`src/rtl/program_rom_sequencer_if.sv`:
```
// Output stream of the program ROM sequencer: one ROM word per valid/ready handshake.
// out_res is a two's-complement value; consumers read it with $signed().
interface program_rom_sequencer_if #(
    parameter int unsigned OPW = 4,
    parameter int unsigned AW  = 4
);
    localparam int unsigned WORD_W = 4 * OPW;
    localparam int unsigned RES_W  = 2 * OPW + 2;

    logic              out_valid;
    logic              out_ready;
    logic [WORD_W-1:0] out_word;
    logic [AW-1:0]     out_addr;
    logic [OPW-1:0]    out_a;
    logic [OPW-1:0]    out_b;
    logic [OPW-1:0]    out_c;
    logic [OPW-1:0]    out_d;
    logic [RES_W-1:0]  out_res;

    modport master (
        output out_valid, out_word, out_addr, out_a, out_b, out_c, out_d, out_res,
        input  out_ready
    );

    modport slave (
        input  out_valid, out_word, out_addr, out_a, out_b, out_c, out_d, out_res,
        output out_ready
    );
endinterface

```
`src/rtl/program_rom_sequencer.sv`:
```
// Program ROM with a sequencer that streams PROG_LEN words in address order and
// unpacks each word {d,c,b,a} into operands plus W = (a+d)*b - c.
module program_rom_sequencer #(
    parameter int unsigned OPW      = 4,
    parameter int unsigned DEPTH    = 16,
    parameter int unsigned PROG_LEN = 4,
    parameter logic [DEPTH*4*OPW-1:0] PROGRAM =
        (DEPTH*4*OPW)'(64'h7757_1256_2138_1234)
) (
    input  logic i_clk,
    input  logic i_rst,
    input  logic i_start,
    input  logic i_loop_en,
    input  logic i_stop,
    output logic o_busy,
    output logic o_done,
    program_rom_sequencer_if.master bus
);
    localparam int unsigned WORD_W = 4 * OPW;
    localparam int unsigned RES_W  = 2 * OPW + 2;
    localparam int unsigned AW     = (DEPTH > 1) ? $clog2(DEPTH) : 1;
    localparam logic [AW-1:0] LAST_ADDR = AW'(PROG_LEN - 1);

    if (PROG_LEN < 1 || PROG_LEN > DEPTH) begin : g_bad_prog_len
        $error("program_rom_sequencer: PROG_LEN must be in 1..DEPTH");
    end

    typedef enum logic [1:0] {
        ST_IDLE  = 2'd0,
        ST_FETCH = 2'd1,
        ST_HOLD  = 2'd2,
        ST_DONE  = 2'd3
    } state_t;

    state_t            r_state;
    state_t            w_state_nxt;
    logic              r_valid;
    logic              w_valid_nxt;
    logic [AW-1:0]     r_addr;
    logic [AW-1:0]     w_addr_nxt;
    logic [WORD_W-1:0] r_word;
    logic [WORD_W-1:0] w_word_nxt;
    logic              w_load;
    logic              r_busy;
    logic              r_done;
    logic              w_handshake;
    logic [OPW-1:0]    w_a;
    logic [OPW-1:0]    w_b;
    logic [OPW-1:0]    w_c;
    logic [OPW-1:0]    w_d;
    logic [RES_W-1:0]  w_res;
    logic [WORD_W-1:0] w_rom [DEPTH];

    for (genvar gi = 0; gi < DEPTH; gi++) begin : g_rom
        assign w_rom[gi] = PROGRAM[gi*WORD_W +: WORD_W];
    end

    assign w_handshake = r_valid & bus.out_ready;

    // Next state; stop wins over a same-cycle handshake so that word is not consumed
    always_comb begin
        w_state_nxt = r_state;
        w_valid_nxt = r_valid;
        w_addr_nxt  = r_addr;
        w_load      = 1'b0;
        case (r_state)
            ST_IDLE: begin
                if (i_start) begin
                    w_addr_nxt  = '0;
                    w_state_nxt = ST_FETCH;
                end
            end
            ST_FETCH: begin
                if (i_stop) begin
                    w_valid_nxt = 1'b0;
                    w_state_nxt = ST_IDLE;
                end else begin
                    w_load      = 1'b1;
                    w_valid_nxt = 1'b1;
                    w_state_nxt = ST_HOLD;
                end
            end
            ST_HOLD: begin
                if (i_stop) begin
                    w_valid_nxt = 1'b0;
                    w_state_nxt = ST_IDLE;
                end else if (w_handshake) begin
                    if (r_addr < LAST_ADDR) begin
                        w_addr_nxt = r_addr + AW'(1);
                        w_load     = 1'b1;
                    end else if (i_loop_en) begin
                        w_addr_nxt = '0;
                        w_load     = 1'b1;
                    end else begin
                        w_valid_nxt = 1'b0;
                        w_state_nxt = ST_DONE;
                    end
                end
            end
            ST_DONE: begin
                w_state_nxt = ST_IDLE;
            end
            default: begin
                w_state_nxt = ST_IDLE;
            end
        endcase
    end

    assign w_word_nxt = w_load ? w_rom[w_addr_nxt] : r_word;

    always_ff @(posedge i_clk) begin
        if (i_rst) begin
            r_state <= ST_IDLE;
            r_valid <= 1'b0;
            r_addr  <= '0;
            r_word  <= '0;
            r_busy  <= 1'b0;
            r_done  <= 1'b0;
        end else begin
            r_state <= w_state_nxt;
            r_valid <= w_valid_nxt;
            r_addr  <= w_addr_nxt;
            r_word  <= w_word_nxt;
            r_busy  <= (w_state_nxt == ST_FETCH) || (w_state_nxt == ST_HOLD);
            r_done  <= (w_state_nxt == ST_DONE);
        end
    end

    // Operands zero-extended; modular arithmetic in RES_W bits yields the signed result
    assign w_a   = r_word[OPW-1:0];
    assign w_b   = r_word[2*OPW-1:OPW];
    assign w_c   = r_word[3*OPW-1:2*OPW];
    assign w_d   = r_word[4*OPW-1:3*OPW];
    assign w_res = (RES_W'(w_a) + RES_W'(w_d)) * RES_W'(w_b) - RES_W'(w_c);

    assign bus.out_valid = r_valid;
    assign bus.out_word  = r_word;
    assign bus.out_addr  = r_addr;
    assign bus.out_a     = w_a;
    assign bus.out_b     = w_b;
    assign bus.out_c     = w_c;
    assign bus.out_d     = w_d;
    assign bus.out_res   = w_res;
    assign o_busy        = r_busy;
    assign o_done        = r_done;
endmodule
```
`src/flat_wrapper.sv`:
```
// flat-port wrapper written by rule: the top's interface ports become plain ports
module program_rom_sequencer_flat 
#(
    parameter int unsigned OPW      = 4,
    parameter int unsigned DEPTH    = 16,
    parameter int unsigned PROG_LEN = 4,
    parameter logic [DEPTH*4*OPW-1:0] PROGRAM =
        (DEPTH*4*OPW)'(64'h7757_1256_2138_1234)
)
  (i_clk, i_rst, i_start, i_loop_en, i_stop, o_busy, o_done, bus_out_valid, bus_out_word, bus_out_addr, bus_out_a, bus_out_b, bus_out_c, bus_out_d, bus_out_res, bus_out_ready);
  program_rom_sequencer_if #(.OPW(OPW)) bus_i ();
  input  logic i_clk;
  input  logic i_rst;
  input  logic i_start;
  input  logic i_loop_en;
  input  logic i_stop;
  output logic o_busy;
  output logic o_done;
  output wire logic [$bits(bus_i.out_valid)-1:0] bus_out_valid;
  output wire logic [$bits(bus_i.out_word)-1:0] bus_out_word;
  output wire logic [$bits(bus_i.out_addr)-1:0] bus_out_addr;
  output wire logic [$bits(bus_i.out_a)-1:0] bus_out_a;
  output wire logic [$bits(bus_i.out_b)-1:0] bus_out_b;
  output wire logic [$bits(bus_i.out_c)-1:0] bus_out_c;
  output wire logic [$bits(bus_i.out_d)-1:0] bus_out_d;
  output wire logic [$bits(bus_i.out_res)-1:0] bus_out_res;
  input wire logic [$bits(bus_i.out_ready)-1:0] bus_out_ready;
  assign bus_out_valid = bus_i.out_valid;
  assign bus_out_word = bus_i.out_word;
  assign bus_out_addr = bus_i.out_addr;
  assign bus_out_a = bus_i.out_a;
  assign bus_out_b = bus_i.out_b;
  assign bus_out_c = bus_i.out_c;
  assign bus_out_d = bus_i.out_d;
  assign bus_out_res = bus_i.out_res;
  assign bus_i.out_ready = bus_out_ready;
  program_rom_sequencer #(.OPW(OPW), .DEPTH(DEPTH), .PROG_LEN(PROG_LEN), .PROGRAM(PROGRAM)) u_core (.i_clk(i_clk), .i_rst(i_rst), .i_start(i_start), .i_loop_en(i_loop_en), .i_stop(i_stop), .o_busy(o_busy), .o_done(o_done), .bus(bus_i));
endmodule
```
`config.mk`:
```
export PLATFORM = asap7
export DESIGN_NAME = program_rom_sequencer_flat
export DESIGN_NICKNAME = d
export VERILOG_FILES = /design/src/rtl/program_rom_sequencer_if.sv /design/src/rtl/program_rom_sequencer.sv /design/src/flat_wrapper.sv
export SDC_FILE = /design/constraint.sdc
export NUM_CORES = 1
export LEC_CHECK = 0
export ABC_AREA = 1
export BUFFER_PORTS_ARGS = -buffer_cell BUFx2_ASAP7_75t_R
export CAP_MARGIN = 15
export CORE_MARGIN = 1.2
export CORE_UTILIZATION = 45
export CORNER = TC
export DETAILED_ROUTE_END_ITERATION = 12
export PLACE_DENSITY_LB_ADDON = 0.25
export SLEW_MARGIN = 25
export SYNTH_ARGS = -nofsm -noshare
export SYNTH_HDL_FRONTEND = slang
export SYNTH_SLANG_ARGS = --single-unit
```
`constraint.sdc`:
```
# times in ps, capacitances in fF
create_clock -name i_clk -period 615 [get_ports i_clk]
set_input_delay 92.25 -clock i_clk [delete_from_list [all_inputs] [get_ports i_clk]]
set_output_delay 92.25 -clock i_clk [all_outputs]
set_load 1 [all_outputs]
```
==> metrics.yaml <==
timing:
  maxSlewHeadroom_pct: 79.4
  fin_crit_ps: 608
  fmax_mhz: 1640
  setup-violations-final: 0
  drv_slew: 0
  tightest_slew_ps: 66.0
  fin_worst_skew_ps: 4.78
  rsz0062_at_grt: "yes"
  worst_slack_ps: 7.03
  hold_viol: 0
  period_share_pct: 98.9
  hold_slack_ps: 66.8
global_routing:
  grt_first_pass_wirelength_um: 791
  grt_max_degree: 14
  grt_overflow: 0
  grt_pass1_vias: 1888
  grt_util_all_layers_pct: 5.90
yosys:
  synth_simple_gate_area_share_pct: 26.8
  synth_comb_area_leader: "simple AND/OR/NAND/NOR gates"
  netlist-cell-type-count: 33
  syn_area_um2: 25.9
  synth-xor-area-share_pct: 9.35
  avgSynthCellArea_um2: 0.110
  synth_seq_cells: 16
  ys_seq_area_share_pct: 18.0
  synth_compound_area_share_pct: 21.3
  syn-instance-count: 235
  yosysWarnings: 1
  synthAdderAreaFrac_pct: 6.31
layout:
  final_common_cell: "BUFx2"
  design_area_um2: 31.2
  layout.cells.non_filler: 340
  final_cell_mix: "BUFx2, INVx1, NOR2x1"
  antenna_cells: 0
  drive_above_1_share_pct: 42.7
  fillers: 346
  nNetsFinal: 301
  utilization_pct: 56.9
  area_delta_synth_final_pct: 20.3
setup_path:
  r2r-start: "u_core.r_state[0]$_SDFF_PP0_"
  cp-start-kind: "flop"
  arrival_ps: 516
  cp.required_ps: 523
  critPathMaxFanout: 3
  slowest_stage: "DFFHQNx1"
  cp-end-kind: "output port"
  startpoint: "u_core.bus.out_word[6]$_SDFFE_PP0P_"
  crit_chain: "BUFx3, XOR2x2, XOR2x2, NOR2x1, XOR2x2, FAx1, INVx1, FAx1, FAx1, INVx1, AND3x1, OA21x2, AND3x4, AO21x1, BUFx3"
  path_class: "reg -> out"
  slowest_delay_ps: 61
die:
  start_util_pct: 47.3
  core_area_um2: 54.7
  dieArea_um2: 99.7
  rows: 27
  num_io_pins: 55
  dieHeight_um: 9.99
  die_w_um: 9.99
worst_hold_path:
  min-delay-start: "u_core.bus.out_word[4]$_SDFFE_PP0P_"
  hold_class: "reg -> reg"
clock_tree:
  clkLatencyLatePin_ps: 45
  cts_tree: "built"
  h-tree-depth: 1
  postCtsHoldBufs: 0
  cts_root_buf: "BUFx2"
  clock-sinks: 16
  cts.path.max_buffers: 2
  numCtsBuffers: 3
  clkSlewWorstSetupHoldPaths_ps: 31
detailed_routing:
  drtIter0Drc: 35
  via_count: 1917
  wl_um: 473
  drc: 0
  drt-wirelength-per-cell_um: 1.39
  drt_pass1_iterations: 3
  final_antenna_net_count: 0
  vias_per_cell: 5.64
placement:
  place_area_um2: 29.2
  io_buffers: 48
  gp_congestion: 0.514
  dp.cells: 320
  dp_hpwl_um: 403
  dp_slack_ps: 23.3
run_status:
  status: "completed"
flow_run:
  timing.max_cap.violations: 0
pwr:
  power_density_nw_per_um2: 2290
  peakVddDrop_v: 0.000655
  p_leak_nw: 33.9
## where the power goes
group	switching, mW	internal (mW)
combinational	0.0102	0.0105
clock	0.00994	0.00799
sequential	0.00113	0.0317
## final timing paths
path                                               end  depth (start not counted)  slack [ps]
hold reg to reg    u_core.bus.out_word[4]$_SDFFE_PP0P_                          1          67
setup / recovery                        bus_out_res[7]                         15           7
hold / removal     u_core.bus.out_word[4]$_SDFFE_PP0P_                          1          67
setup reg to reg  u_core.bus.out_word[12]$_SDFFE_PP0P_                         10         328
## cell usage after synthesis (all sizes together)
master | n | share of area [%]
OAI21 | 12 | 5.4
DFFHQN | 16 | 18
OA211 | 2 | 0.90
AOI211 | 2 | 1.4
AO21 | 9 | 3.0
AND3 | 9 | 3.2
XOR2 | 13 | 8.1
AND4 | 2 | 0.79
OAI22 | 1 | 0.56
XNOR2 | 2 | 1.2
INV | 42 | 7.5
NAND3 | 3 | 1.9
NAND2 | 17 | 6.0
OR3 | 1 | 0.34
AOI21 | 11 | 5.0
BUF | 30 | 10
TIELO | 1 | 0.17
OA21 | 5 | 2.0
AND2 | 13 | 4.4
OR2 | 1 | 0.34
FA | 8 | 6.3
AO32 | 7 | 3.2
OR4 | 1 | 0.39
NOR2 | 27 | 9.6
## through the flow
step	setup TNS [ps]	total power, mW
floorplan	0	0.0490
global placement	0	0.0531
detailed placement	0	0.0532
CTS	0	0.0709
global route	-11.3	0.0740
finish	0	0.0715
## state kept, by name, summed over array words and instances, names as in the netlist
register              count
u_core.bus.out_addr       4
u_core.bus.out_word       7
u_core.bus.out_valid      1
u_core.r_state            2
u_core.o_busy             1
u_core.o_done             1
## logic make-up after synthesis
kind of cell,after synthesis
other cells,1
simple gates,74
flops,16
buf+inv,72
fa+ha+maj,8
xor+xnor,15
compound gates,49
## cell type report
class | instances | area (um2) | share of cell area, %
tie | 6 | 0.262 | 0.842
tap | 54 | 1.57 | 5.05
clock buffer | 4 | 0.335 | 1.08
multi-input combinational | 146 | 16.6 | 53.3
sequential | 16 | 4.67 | 15.0
inverter | 42 | 1.97 | 6.32
timing repair buffer | 72 | 5.73 | 18.4
## routing by layer
| metal | track usage, % | share of wire (%) | routed length [um] |
|---|---|---|---|
| M7 | 0 | 0 | 0 |
| M6 | 0 | 0 | 0 |
| M5 | 2.33 | 5.7 | 27 |
| M4 | 2.41 | 9.1 | 43 |
| M3 | 12.1 | 50 | 235 |
| M2 | 11.8 | 35 | 167 |
## worst max-delay path: cells and delay by family (launching register included)
family / cells / cell delay (ps)
simple gates: 3 / 67
xor+xnor: 3 / 103
flops: 1 / 61
fa+ha+maj: 3 / 123
compound gates: 2 / 39
buf+inv: 4 / 79
## repair_timing
action                     in CTS  in global routing
setup buffers                   7                  9
gates resized for setup         1                  3
pin swaps                       7                 11
setup endpoints to repair       6                  6
Note: power is estimated with default switching activity, not from simulation.
